--- src/rtl/computer_pkg.sv ---
// Shared types and RAM geometry for the 8-bit computer: loader FSM states and
// the program RAM width constants used by the loader, RAM and CPU.
package computer_pkg;

  localparam int RAM_ADDR_W = 4;
  localparam int RAM_DATA_W = 8;

  typedef enum logic [1:0] {
    IDLE     = 2'd0,
    DEBOUNCE = 2'd1,
    WRITE    = 2'd2,
    RELEASE  = 2'd3
  } loader_state_t;

endpackage

--- src/rtl/ram_loader_if.sv ---
// Program RAM write port: single-cycle strobe with registered address and data.
// The loader drives it through master; the RAM consumes it through slave.
interface ram_loader_if
  import computer_pkg::*;
#(
  parameter int ADDR_W = RAM_ADDR_W,
  parameter int DATA_W = RAM_DATA_W
);

  logic              ram_we;
  logic [ADDR_W-1:0] ram_addr;
  logic [DATA_W-1:0] ram_wdata;

  modport master (output ram_we, ram_addr, ram_wdata);
  modport slave  (input  ram_we, ram_addr, ram_wdata);

endinterface

--- src/rtl/sync_2ff.sv ---
// Two-flop synchronizer for a single asynchronous board input.
// Latency: 2 clk. No backpressure; reset value is a parameter.
module sync_2ff #(
  parameter logic RST_VAL = 1'b0
) (
  input  logic clk,
  input  logic rst_n,
  input  logic d,
  output logic q
);

  logic meta_d, meta_q;
  logic sync_d, sync_q;

  always_comb begin
    meta_d = d;
    sync_d = meta_q;
  end

  always_ff @(posedge clk or negedge rst_n) begin
    if (!rst_n) begin
      meta_q <= RST_VAL;
      sync_q <= RST_VAL;
    end else begin
      meta_q <= meta_d;
      sync_q <= sync_d;
    end
  end

  assign q = sync_q;

endmodule

--- src/rtl/ram_loader.sv ---
// Manual program-RAM writer: debounced push button -> one registered RAM write strobe.
// Latency: strobe in the cycle after E2+DEBOUNCE_CYCLES; no backpressure (the RAM always accepts).
module ram_loader
  import computer_pkg::*;
#(
  parameter int ADDR_W          = RAM_ADDR_W,
  parameter int DATA_W          = RAM_DATA_W,
  parameter int DEBOUNCE_CYCLES = 4,
  parameter int CNT_W           = 20
) (
  input  logic              clk,
  input  logic              rst_n,
  input  logic              prog_mode,
  input  logic              autoinc,
  input  logic [ADDR_W-1:0] sw_addr,
  input  logic [DATA_W-1:0] sw_data,
  input  logic              key_write_n,
  ram_loader_if.master      ram,
  output logic              cpu_hold,
  output logic              busy,
  output logic [ADDR_W-1:0] next_addr,
  output logic [7:0]        wr_count
);

  localparam logic [CNT_W-1:0] CNT_LAST = CNT_W'(DEBOUNCE_CYCLES - 1);

  logic key_s, prog_s;

  sync_2ff #(.RST_VAL(1'b1)) u_key_sync (.clk(clk), .rst_n(rst_n), .d(key_write_n), .q(key_s));
  sync_2ff #(.RST_VAL(1'b0)) u_prog_sync (.clk(clk), .rst_n(rst_n), .d(prog_mode), .q(prog_s));

  loader_state_t     state_d, state_q;
  logic [CNT_W-1:0]  cnt_d, cnt_q;
  logic              ram_we_d, ram_we_q;
  logic [ADDR_W-1:0] ram_addr_d, ram_addr_q;
  logic [DATA_W-1:0] ram_wdata_d, ram_wdata_q;
  logic [ADDR_W-1:0] next_addr_d, next_addr_q;
  logic [7:0]        wr_count_d, wr_count_q;
  logic              prog_s_d, prog_s_q;

  always_comb begin
    state_d     = state_q;
    cnt_d       = cnt_q;
    ram_addr_d  = ram_addr_q;
    ram_wdata_d = ram_wdata_q;
    next_addr_d = next_addr_q;
    wr_count_d  = wr_count_q;
    prog_s_d    = prog_s;

    case (state_q)
      IDLE: begin
        if (prog_s && !key_s) begin
          state_d = DEBOUNCE;
          cnt_d   = '0;
        end
      end
      DEBOUNCE: begin
        if (!prog_s || key_s) begin
          state_d = IDLE;
        end else if (cnt_q == CNT_LAST) begin
          state_d     = WRITE;
          ram_addr_d  = autoinc ? next_addr_q : sw_addr;
          ram_wdata_d = sw_data;
        end else begin
          cnt_d = cnt_q + CNT_W'(1);
        end
      end
      // The write is committed once here; losing prog_s cannot cancel it.
      WRITE: begin
        state_d    = RELEASE;
        cnt_d      = '0;
        wr_count_d = (wr_count_q == 8'hFF) ? wr_count_q : wr_count_q + 8'd1;
        if (autoinc) next_addr_d = next_addr_q + ADDR_W'(1);
      end
      RELEASE: begin
        if (!prog_s) begin
          state_d = IDLE;
        end else if (!key_s) begin
          cnt_d = '0;
        end else if (cnt_q == CNT_LAST) begin
          state_d = IDLE;
        end else begin
          cnt_d = cnt_q + CNT_W'(1);
        end
      end
      default: state_d = IDLE;
    endcase

    if (prog_s && !prog_s_q) next_addr_d = '0;
    ram_we_d = (state_d == WRITE);
  end

  always_ff @(posedge clk or negedge rst_n) begin
    if (!rst_n) begin
      state_q     <= IDLE;
      cnt_q       <= '0;
      ram_we_q    <= 1'b0;
      ram_addr_q  <= '0;
      ram_wdata_q <= '0;
      next_addr_q <= '0;
      wr_count_q  <= '0;
      prog_s_q    <= 1'b0;
    end else begin
      state_q     <= state_d;
      cnt_q       <= cnt_d;
      ram_we_q    <= ram_we_d;
      ram_addr_q  <= ram_addr_d;
      ram_wdata_q <= ram_wdata_d;
      next_addr_q <= next_addr_d;
      wr_count_q  <= wr_count_d;
      prog_s_q    <= prog_s_d;
    end
  end

  assign ram.ram_we    = ram_we_q;
  assign ram.ram_addr  = ram_addr_q;
  assign ram.ram_wdata = ram_wdata_q;
  assign busy          = (state_q != IDLE);
  assign cpu_hold      = prog_s | busy;
  assign next_addr     = next_addr_q;
  assign wr_count      = wr_count_q;

endmodule

--- src/flat_wrapper.sv ---
// flat-port wrapper written by rule: the top's interface ports become plain ports
module ram_loader_flat import computer_pkg::*;
#(
  parameter int ADDR_W          = RAM_ADDR_W,
  parameter int DATA_W          = RAM_DATA_W,
  parameter int DEBOUNCE_CYCLES = 4,
  parameter int CNT_W           = 20
)
  (clk, rst_n, prog_mode, autoinc, sw_addr, sw_data, key_write_n, cpu_hold, busy, next_addr, wr_count, ram_ram_we, ram_ram_addr, ram_ram_wdata);
  ram_loader_if #(.ADDR_W(ADDR_W), .DATA_W(DATA_W)) ram_i ();
  input  logic clk;
  input  logic rst_n;
  input  logic prog_mode;
  input  logic autoinc;
  input  logic [ADDR_W-1:0] sw_addr;
  input  logic [DATA_W-1:0] sw_data;
  input  logic key_write_n;
  output logic cpu_hold;
  output logic busy;
  output logic [ADDR_W-1:0] next_addr;
  output logic [7:0] wr_count;
  output wire logic [$bits(ram_i.ram_we)-1:0] ram_ram_we;
  output wire logic [$bits(ram_i.ram_addr)-1:0] ram_ram_addr;
  output wire logic [$bits(ram_i.ram_wdata)-1:0] ram_ram_wdata;
  assign ram_ram_we = ram_i.ram_we;
  assign ram_ram_addr = ram_i.ram_addr;
  assign ram_ram_wdata = ram_i.ram_wdata;
  ram_loader #(.ADDR_W(ADDR_W), .DATA_W(DATA_W), .DEBOUNCE_CYCLES(DEBOUNCE_CYCLES), .CNT_W(CNT_W)) u_core (.clk(clk), .rst_n(rst_n), .prog_mode(prog_mode), .autoinc(autoinc), .sw_addr(sw_addr), .sw_data(sw_data), .key_write_n(key_write_n), .ram(ram_i), .cpu_hold(cpu_hold), .busy(busy), .next_addr(next_addr), .wr_count(wr_count));
endmodule
--- config.mk ---
export PLATFORM = asap7
export DESIGN_NAME = ram_loader_flat
export DESIGN_NICKNAME = d
export VERILOG_FILES = /design/src/rtl/computer_pkg.sv /design/src/rtl/ram_loader_if.sv /design/src/rtl/sync_2ff.sv /design/src/rtl/ram_loader.sv /design/src/flat_wrapper.sv
export SDC_FILE = /design/constraint.sdc
export NUM_CORES = 1
export LEC_CHECK = 0
export ABC_AREA = 0
export BUFFER_PORTS_ARGS = -buffer_cell BUFx2_ASAP7_75t_R
export CAP_MARGIN = 15
export CORE_MARGIN = 3
export CORE_UTILIZATION = 30
export CORNER = TC
export DETAILED_ROUTE_END_ITERATION = 12
export HOLD_SLACK_MARGIN = 5.0
export PLACE_DENSITY = 0.5
export REMOVE_ABC_BUFFERS = 1
export SYNTH_ARGS = -nofsm -noshare
export SYNTH_HDL_FRONTEND = slang
export SYNTH_HIERARCHICAL = 1
export SYNTH_MINIMUM_KEEP_SIZE = 0
export SYNTH_SLANG_ARGS = --single-unit
export TNS_END_PERCENT = 20
--- constraint.sdc ---
# times in ps, capacitances in fF
create_clock -name clk -period 308 [get_ports clk]
set_clock_uncertainty 20 [all_clocks]
set_input_delay 30.8 -clock clk [delete_from_list [all_inputs] [get_ports clk]]
set_output_delay 30.8 -clock clk [all_outputs]
set_load 0.5 [all_outputs]
### Yosys cells after proc, flatten, opt, wreduce, memory -nomap -nowiden

Cells that the tools add are included.

* reductions and logical operators: 14
* equal/unequal tests: 9
* add/subtract/negate cells: 3
* bitwise operators: 3
* muxes and demuxes: 17

Operators with widths (count)
* 20-bit 2-to-1 mux: 5
* 20-bit case mux with 4 select lines: 1
* 20-bit by 1-bit adder with 20-bit output (second input constant): 1
* 20-bit by 2-bit equality test with 1-bit output (second input constant): 1
* 4-bit 2-to-1 mux: 4
* 2-bit 2-to-1 mux: 6
* 8-bit by 1-bit adder with 8-bit output (second input constant): 1
* 8-bit equality test (second input constant): 1
* 2-bit case mux with 4 select lines: 1
* 2-bit equality test (second input constant): 3
* 3-bit AND reduction: 2
* 2-bit nonzero test: 3
* 4-bit by 1-bit adder with 4-bit output (second input constant): 1
* 2-bit != test (second input constant): 2
* 2-bit AND reduction: 2
* 1-bit logical NOT: 3
* 2-bit by 1-bit equality test with 1-bit output (second input constant): 1
* 1-bit logical AND: 2
* 2-bit logical NOT: 1
* 2-bit by 1-bit != test with 1-bit output (second input constant): 1
* 1-bit NOT: 2
* 1-bit logical OR: 1
* 1-bit bitwise OR: 1

* word-level logic and storage cells: 58
* bits in registers: 52

### Longest topological paths before layout

Gate-level depths: netlist (run 1).

* depth in word-level cells: 6
* gate-level depth with buffers: 7

### By module

Netlist (run 1), hierarchy kept.

By module, submodules not included
* ram_loader: area each 37.252 um^2, instances 1, sequential area each 18.196 um^2, cells an instance 260
* sync_2ff: area each 0.948 um^2, instances 2, sequential area each 0.758 um^2, cells an instance 5

### Worst setup path after synthesis (run 1)

OpenSTA, ideal clock, no wires.

* path kind: register to register
* start: register u_core.cnt_q[13]
* end: register u_core.cnt_q[17]
* data arrival time: 276.8 ps
* period minus slack after synthesis: 315.5 ps
* setup time: 18.7 ps
* setup slack: -7.5 ps
* cell stages (with the launch flop): 6
* cells stage by stage: DFFASRHQNx1 -> OR4x1 -> OR4x1 -> OR4x1 -> XOR2x2 -> AND2x2

* cells in the longest elaborated chain, start to end: 5

RTL lines
* start, declared: RTL line ram_loader.sv:33 `logic [CNT_W-1:0] cnt_d, cnt_q;`
* start signal, assigned: RTL line ram_loader.sv:105 `cnt_q <= cnt_d;`
* 20-bit by 1-bit adder with 20-bit output or 20-bit by 2-bit equality test with 1-bit output (tied branches)
* 20-bit 2-to-1 mux (*): RTL line ram_loader.sv:60, ram_loader.sv:80
* 20-bit 2-to-1 mux: RTL line ram_loader.sv:78 `end else if (!key_s) begin`
* 20-bit 2-to-1 mux: RTL line ram_loader.sv:76 `if (!prog_s) begin`
* 20-bit case mux with 4 select lines (*): RTL line ram_loader.sv:50 `case (state_q)`

Mark *: on every way between the ends. The rest lies on a longest branch, timed or not. The select of a mux whose other input is x is not followed.
A chain may end at the register's enable or synchronous reset.

### Final worst setup path (run 1)

* start: register u_core.cnt_q[4]
* end: register u_core.cnt_q[15]

The elaborated chain is that of the path after synthesis.

==> impl_metrics.ini, run 1 <==
[status]
outcome = complete, no violations

[clock_tree]
clockRootBuffer = BUFx4
clk_latency_ps = 61
cts_tree = built
clock_path_buffers = 2
cts_inserted_buffers = 5
cts.sinks = 52
path_clk_slew_ps = 30
ctsResizeCount = 0
htree_levels = 2

[drt]
ant_nets = 0
viasPerCell = 5.75
drt-wirelength-per-cell_um = 1.69
topRoutingLayerUsed = M5
drt_pass1_iterations = 3
drc_errors = 0
routed-wl-m4_um = 51
wl_m2_um = 378
m3WireLength_um = 396
num_vias = 2951
drtIter0Drc = 48
wl_um = 867

[global_route]
grt_max_degree = 32
grt_pass1_wl_um = 1400
grt_pass1_vias = 2785
overflow = 0
track_usage = 0.0357

[timing]
period_minus_slack_ps = 307
setup_tns_ps = 0
fin_ws_ps = 1.44
drv_slew = 0
slew_headroom = 0.683
post-route-period-util = 0.995
fmax_mhz = 3260
hold_violations = 0
tightest_slew_ps = 101
setup_viol = 0
grt_setup_unrepaired = yes

[placement]
place_hpwl_um = 660
preCtsSetupSlack_ps = 4.87
gp_congestion = 0.534
port_buffers = 43
placed_area_um2 = 49.2

[synth]
synth_seq_cells = 52
synthCells = 270
synth_seq_area_share = 0.504
synth.distinct_cells = 33
syn_area_per_cell_um2 = 0.145
yosysWarnings = 35
synth.cell_area_um2 = 39.1

[cells_and_area]
final_util = 0.418
drive_gt1_frac = 0.436
final_common_cell = BUFx2
antenna_cells = 0
final_area_um2 = 52.8
layout.nets = 447
area_growth_pct = 34.7
most-common-layout-cells = 78 x BUFx2, 52 x DFFASRHQNx1, 52 x TIEHIx1

[critical_path]
path_class = register to register
crit_fanout = 5
reg2reg_depth = 6
worstPathArrival_ps = 330
slowest_stage = DFFASRHQNx1
start_kind = register
slowest_delay_ps = 68
r2r_end = u_core/cnt_q[15]
worstPathRequired_ps = 332
reg2reg_setup_slack_ps = 1
crit_start = u_core/cnt_q[4]
cp-end-kind = register
cp_common_cell = OR4x1
rr_startpoint = u_core/cnt_q[4]
crit_chain = OR4x1, OR3x1, OR4x1, BUFx3, OAI21x1, AND3x2

[pwr]
finalPower_mw = 0.456
seq_power_share = 0.416
pwr-share-clk = 0.248
power.switching_mw = 0.154
intPower_mw = 0.302
leakage_nw = 43.5
peakVddDrop_mv = 2.66
comb_power_share = 0.336
power_density_nw_per_um2 = 8640
switching_share = 0.338

[floorplanning]
ios = 44
initial_utilization = 0.310
coreArea_um2 = 126
dieArea_um2 = 304
die_h_um = 17.4
die_x_um = 17.4
num_rows = 41

[job]
max_cap_viol_count = 0

[min_path]
hold_path.startpoint = sw_addr[3]
hp-class = input port to register
whs_path_depth = 4
whs_endpoint = u_core/ram.ram_addr[3]
worst max-delay path by stage:
| stage | to | slack (ps) | depth (start not counted) |
|---|---|---|---|
| 2_1_floorplan | u_core/ram.ram_addr[1] | -28 | 5 |
| 3_3_place_gp | u_core/cnt_q[13] | 5 | 6 |
| 3_5_place_dp | u_core/cnt_q[15] | 5 | 6 |
| 4_1_cts | u_core/cnt_q[15] | 0.1 | 6 |
| 5_1_grt | u_core/cnt_q[15] | -3 | 6 |
| 6_report | u_core/cnt_q[15] | 1 | 6 |
routing by layer:
layer	track usage	vias to the layer above
M5	0.0134	0
M2	0.0826	1626
M4	0.0113	33
M7	0	-
M3	0.0669	126
M6	0	0
M1	-	1166
critical path: cells and delay by family (launching register included):
family	cells	cell delay [ps]
AOI/OAI and AO/OA	1	12
and+or+nand+nor	4	161
DFF	1	68
buffers and inverters	1	28
through the flow:
| stage | cells | hold WS [ps] |
|---|---|---|
| after global placement | 469 | 16.4 |
| after global routing | 513 | 5.83 |
| after detailed placement | 469 | 16.4 |
| after floorplan | 312 | -15.9 |
| final | 513 | 7.49 |
| after CTS | 511 | 5.03 |
Yosys cell counts:
| master | number | share of area |
|---|---|---|
| OR2x2 | 15 | 0.034 |
| OR3x1 | 15 | 0.034 |
| NOR2x1 | 4 | 0.0089 |
| OA211x2 | 1 | 0.0030 |
| BUFx2 | 4 | 0.0074 |
| BUFx3 | 2 | 0.0045 |
| OR5x1 | 5 | 0.015 |
| XOR2x2 | 5 | 0.020 |
| AOI21x1 | 2 | 0.0060 |
| TIEHIx1 | 3 | 0.0034 |
| AOI22x1 | 1 | 0.0037 |
| AND3x1 | 8 | 0.018 |
| AO22x1 | 1 | 0.0034 |
| AND4x2 | 1 | 0.0030 |
| OR4x1 | 12 | 0.031 |
| BUFx6f | 1 | 0.0037 |
| AND4x1 | 8 | 0.021 |
| NAND2x1 | 14 | 0.031 |
| INVx1 | 39 | 0.044 |
| AND2x2 | 16 | 0.036 |
| AO21x1 | 13 | 0.029 |
| NAND3x1 | 1 | 0.0041 |
| OR2x4 | 1 | 0.0030 |
| INVx2 | 1 | 0.0015 |
| OAI21x1 | 11 | 0.033 |
| AND5x1 | 3 | 0.0089 |
| XNOR2x2 | 4 | 0.016 |
| XNOR2x1 | 1 | 0.0045 |
| AND3x2 | 1 | 0.0026 |
| NOR3x1 | 1 | 0.0041 |
| INVx3 | 4 | 0.0074 |
| DFFASRHQNx1 | 52 | 0.50 |
| OA21x2 | 20 | 0.052 |
state kept, by name (all words and copies together), names as in the netlist, 2 cells and up:
name	flops
u_core/next_addr	4
u_core/state_q	2
u_core/ram.ram_addr	4
u_core/ram.ram_wdata	8
u_core/cnt_q	20
u_core/wr_count	8
cell type report:
cell class,count,area (um2)
Clock inverter,2,0.160
Clock buffer,6,0.714
Sequential cell,52,19.7
Timing Repair Buffer,111,8.81
Multi-Input combinational cell,164,16.6
Inverter,44,2.06
Tie cell,52,2.27
Fill cell,677,73.4
Tap cell,82,2.39
cell families after synthesis:
logic type      share of synthesized area
compound gates                      0.130
xor+xnor                           0.0413
buf+inv                            0.0682
flops                               0.504
other cells                       0.00335
simple gates                        0.254
what timing repair did:
item | 4_1_cts | 5_1_grt
endpoints found under the setup margin | 0 | 5
hold endpoints to repair | 35 | 1
setup buffers | 0 | 1
hold buffers | 34 | 1
power by group through the flow:
stage	Sequential [mW]	Clock, mW	Combinational (mW)
floorplan	0.197	0	0.0848
global placement	0.194	0	0.148
detailed placement	0.195	0	0.148
CTS	0.190	0.118	0.156
global route	0.192	0.124	0.165
finish	0.190	0.113	0.153
Note: power is estimated with default switching activity, not from simulation.
==> run 2: changes to the inputs <==
--- a/config.mk
+++ b/config.mk
@@ -8,10 +8,12 @@
 export ABC_AREA = 0
 export BUFFER_PORTS_ARGS = -buffer_cell BUFx2_ASAP7_75t_R
 export CAP_MARGIN = 15
-export CORE_MARGIN = 3
+export CORE_MARGIN = 0.5
 export CORE_UTILIZATION = 30
 export CORNER = TC
+export CTS_BUF_LIST = BUFx4_ASAP7_75t_R BUFx8_ASAP7_75t_R BUFx16f_ASAP7_75t_R
 export DETAILED_ROUTE_END_ITERATION = 12
+export GPL_ROUTABILITY_DRIVEN = 0
 export HOLD_SLACK_MARGIN = 5.0
 export PLACE_DENSITY = 0.5
 export REMOVE_ABC_BUFFERS = 1
==> run 2 against run 1 <==
Non-clock buffer count is 1 higher. Sequential cell count did not move. Critical path type unchanged. Maximum frequency up 0.94%.
==> impl_metrics.ini, run 2 (synthesis results as in run 1) <==
[global_route]
grt_pass1_vias = 2776
overflow = 0
track_usage = 0.0626
grt_max_degree = 30
grt_pass1_wl_um = 1240

[pwr]
power_density_nw_per_um2 = 8490
finalPower_mw = 0.448
leakage_nw = 43.5
peakVddDrop_mv = 2.52

[cells_and_area]
multi_input_area_um2 = 16.6
nFillCells = 665
drive_gt1_frac = 0.438
antenna_cells = 0
layout.nets = 448
area_growth_pct = 34.9
register_area_um2 = 19.7
final_util = 0.411
top_register = u_core/cnt_q
largest_register_ffs = 20
most-common-layout-cells = 75 x BUFx2, 52 x DFFASRHQNx1, 52 x TIEHIx1
final_common_cell = BUFx2

[floorplanning]
num_rows = 42
die_x_um = 12.4
ios = 44
initial_utilization = 0.304
dieArea_um2 = 154
die_h_um = 12.4
coreArea_um2 = 129

[timing]
slew_headroom = 0.650
hold_slack_ps = 8.90
post-route-period-util = 0.986
setup_viol = 0
period_minus_slack_ps = 304
fin_ws_ps = 4.28
drv_slew = 0
setup_tns_ps = 0
tightest_slew_ps = 112
grt_setup_unrepaired = yes
fmax_mhz = 3290
hold_violations = 0

[clock_tree]
clock_path_buffers = 2
cts.sinks = 52
cts_inserted_buffers = 5
htree_levels = 2
clk_latency_ps = 60
path_clk_slew_ps = 30
cts_tree = built
clockRootBuffer = BUFx4

[drt]
drt_pass1_iterations = 3
drtIter0Drc = 39
drc_errors = 0
ant_nets = 0
drt-wirelength-per-cell_um = 1.43
num_vias = 2912
wl_um = 736
m3WireLength_um = 370
routed-wl-m4_um = 45
wl_m2_um = 300
viasPerCell = 5.64

[critical_path]
reg2reg_depth = 5
path_class = register to register
crit_buf_inv = 0
start_kind = register
slowest_delay_ps = 66
cp_common_cell = OR4x1
crit_chain = OR4x1, OR4x1, OR4x1, XOR2x2, AND2x2
slowest_stage = DFFASRHQNx1
worstPathRequired_ps = 331
crit_family = simple AND/OR/NAND/NOR gates
path_depth = 5
crit_fanout = 4
cp-end-kind = register
worstPathArrival_ps = 327

[status]
outcome = complete, no violations

[placement]
port_buffers = 43
preCtsSetupSlack_ps = -0.636
place_hpwl_um = 546

[job]
max_cap_viol_count = 0

[min_path]
whs_path_depth = 4
hp-class = input port to register
[run 2: changes by cell type in the layout (fill, tap and decap cells not counted)]
cell    previous run  this run
BUFx10             1         0
BUFx2             78        75
BUFx3             29        34
BUFx6f             4         3
INVx3              5         4
INVx4              1         2
INVx5              0         1
[run 2: repair_timing]
| action | 4_1_cts | 5_1_grt |
|---|---|---|
| endpoints found under the hold margin | 35 | 0 |
| pin swaps | 0 | 5 |
| gates resized for setup | 0 | 1 |
| setup buffers | 1 | 3 |
| setup endpoints to repair | 5 | 14 |
| hold buffers | 32 | 0 |
[run 2: worst paths after layout]
| path | from | slack, ps | endpoint |
|---|---|---|---|
| max | u_core/cnt_q[13] | 4 | u_core/cnt_q[17] |
| min | sw_addr[1] | 9 | u_core/ram.ram_addr[1] |
| max reg2reg | u_core/cnt_q[13] | 4 | u_core/cnt_q[17] |
| min reg2reg | u_core/u_key_sync/meta_q | 30 | u_core/u_key_sync/q |
| max in group asynchronous | rst_n | 177 | u_core/u_key_sync/q |
| min in group asynchronous | rst_n | 13 | u_core/ram.ram_addr[2] |
[run 2: final cells by class]
cell class,count,share of cell area
sequential,52,0.373
multi-input combinational,164,0.315
timing repair buffer,112,0.168
tap,84,0.0464
tie,52,0.0431
inverter,44,0.0389
clock buffer,5,0.00967
clock inverter,3,0.00525
[run 2: through the flow]
step,std cells,instance area (um2)
4_1_cts,513,52.5
3_5_place_dp,472,49.3
3_3_place_gp,472,49.3
6_report,516,52.8
2_1_floorplan,312,40.7
5_1_grt,516,52.8
[run 2: power breakdown]
| group | total, mW | internal, mW | switching [mW] |
|---|---|---|---|
| Clock | 0.103 | 0.0350 | 0.0681 |
| Sequential | 0.188 | 0.173 | 0.0147 |
| Combinational | 0.157 | 0.0851 | 0.0720 |
[run 2: routing by layer]
layer | global-route usage | vias to the layer above | share of wire
M1 | - | 1167 | -
M2 | 0.147 | 1606 | 0.41
M3 | 0.127 | 113 | 0.50
M4 | 0.0155 | 26 | 0.061
M5 | 0.0168 | 0 | 0.024
M6 | 0 | 0 | 0
M7 | 0 | - | 0
[run 2: tightest hold or removal path: cells and delay by family]
kind / cells / cell delay, ps
AND/OR/NAND/NOR: 2 / 45
AO/OA/AOI/OAI: 1 / 17
buffers and inverters: 1 / 15
==> run 3: changes to the inputs <==
--- a/config.mk
+++ b/config.mk
@@ -9,13 +9,13 @@
 export BUFFER_PORTS_ARGS = -buffer_cell BUFx2_ASAP7_75t_R
 export CAP_MARGIN = 15
 export CORE_MARGIN = 0.5
-export CORE_UTILIZATION = 30
+export CORE_UTILIZATION = 45
 export CORNER = TC
 export CTS_BUF_LIST = BUFx4_ASAP7_75t_R BUFx8_ASAP7_75t_R BUFx16f_ASAP7_75t_R
 export DETAILED_ROUTE_END_ITERATION = 12
 export GPL_ROUTABILITY_DRIVEN = 0
-export HOLD_SLACK_MARGIN = 5.0
-export PLACE_DENSITY = 0.5
+export HOLD_SLACK_MARGIN = 2.0
+export PLACE_DENSITY = 0.68
 export REMOVE_ABC_BUFFERS = 1
 export SYNTH_ARGS = -nofsm -noshare
 export SYNTH_HDL_FRONTEND = slang
==> run 3 against run 2 <==
Maximum frequency hardly changed. Routed wire length down 4.2%. Clock-buffer cell count unchanged.
==> impl_metrics.ini, run 3 (synthesis results as in run 1) <==
[status]
outcome = complete, no violations

[clock_tree]
clockRootBuffer = BUFx4
cts.sinks = 52
clk_latency_ps = 59
htree_levels = 2
path_clk_slew_ps = 30
clock_path_buffers = 2
cts_inserted_buffers = 5
cts_tree = built

[global_route]
grt_pass1_wl_um = 1220
track_usage = 0.0849
overflow = 0
grt_pass1_vias = 2769
grt_max_degree = 36

[placement]
place_hpwl_um = 516
port_buffers = 43
placed_area_um2 = 48.6

[cells_and_area]
layout.nets = 442
final_util = 0.611
final_area_um2 = 51.8
antenna_cells = 0
area_growth_pct = 32.2
final_common_cell = BUFx2
largest_register_ffs = 20
most-common-layout-cells = 74 x BUFx2, 52 x DFFASRHQNx1, 52 x TIEHIx1
drive_gt1_frac = 0.430
top_register = u_core/cnt_q
nFillCells = 463

[pwr]
peakVddDrop_mv = 2.36
power_density_nw_per_um2 = 8470
leakage_nw = 42.7

[drt]
drt_pass1_iterations = 2
wl_um = 705
drt-wirelength-per-cell_um = 1.43
ant_nets = 0
drtIter0Drc = 91
viasPerCell = 5.89
drc_errors = 0
num_vias = 2912

[timing]
period_minus_slack_ps = 304
grt_setup_unrepaired = yes
drv_slew = 0
slew_headroom = 0.650
hold_violations = 0
fmax_mhz = 3290
tightest_slew_ps = 112
setup_viol = 0
post-route-period-util = 0.986

[floorplanning]
initial_utilization = 0.462
num_rows = 34
ios = 44
coreArea_um2 = 84.8
dieArea_um2 = 107
die_x_um = 10.3
die_h_um = 10.3

[critical_path]
start_kind = register
worstPathRequired_ps = 334
worstPathArrival_ps = 330
reg2reg_setup_slack_ps = 4
reg2reg_depth = 6
r2r_end = u_core/cnt_q[15]
rr_startpoint = u_core/cnt_q[4]
cp-end-kind = register
crit_fanout = 5
path_class = register to register

[job]
max_cap_viol_count = 0

[min_path]
hp-class = input port to asynchronous set/reset pin
-- run 3: worst max path at each step --
stage                            startpoint                endpoint  slack [ps]
after global routing        u_core/cnt_q[4]        u_core/cnt_q[15]          -4
after detailed placement    u_core/cnt_q[4]        u_core/cnt_q[15]           3
final                       u_core/cnt_q[4]        u_core/cnt_q[15]           4
after floorplan           u_core/state_q[1]  u_core/ram.ram_addr[1]         -28
after CTS                   u_core/cnt_q[4]        u_core/cnt_q[15]           2
after global placement      u_core/cnt_q[4]        u_core/cnt_q[15]           9
-- run 3: timing repair --
item,CTS,global route
setup buffers,0,1
hold endpoints to repair,29,1
resized for setup,0,1
hold buffers,30,1
setup endpoints to repair,0,13
-- run 3: power breakdown --
group          switching, mW  internal (mW)  leakage, nW
clock network         0.0655         0.0338        0.827
logic                 0.0700         0.0796         34.1
registers             0.0158          0.173         7.78
total                  0.151          0.287         42.7
-- run 3: stage by stage --
stage	worst slack, ps	cells	setup TNS, ps	total power [mW]	hold slack [ps]
after floorplan	-28.4	312	-343	0.282	-15.9
after global placement	9.06	454	0	0.335	16.2
after detailed placement	2.66	454	0	0.336	16.3
after CTS	2.02	492	0	0.440	2.24
after global routing	-4.26	494	-9.47	0.455	6.09
final	4.34	494	0	0.438	6.52
-- run 3: layout make-up --
class,instances,area (um2),share of cell area
Clock buffer,5,0.510,0.00986
Clock inverter,3,0.219,0.00423
Inverter,44,2.06,0.0397
Multi-Input combinational cell,164,16.6,0.321
Sequential cell,52,19.7,0.381
Tap cell,68,1.98,0.0383
Tie cell,52,2.27,0.0439
Timing Repair Buffer,106,8.37,0.162
-- run 3: worst max-delay path, stage by stage (launching register included) --
cell and delay, ps:
DFFASRHQNx1 74, OR4x1 41, OR3x1 39, OR4x1 50, BUFx3 26, OAI21x1 12, AND3x2 28
-- run 3: routing by layer --
layer	routed length, um	GRT usage
M6	0	0
M7	0	0
M4	59	0.0247
M3	344	0.165
M2	286	0.204
M5	15	0.0218
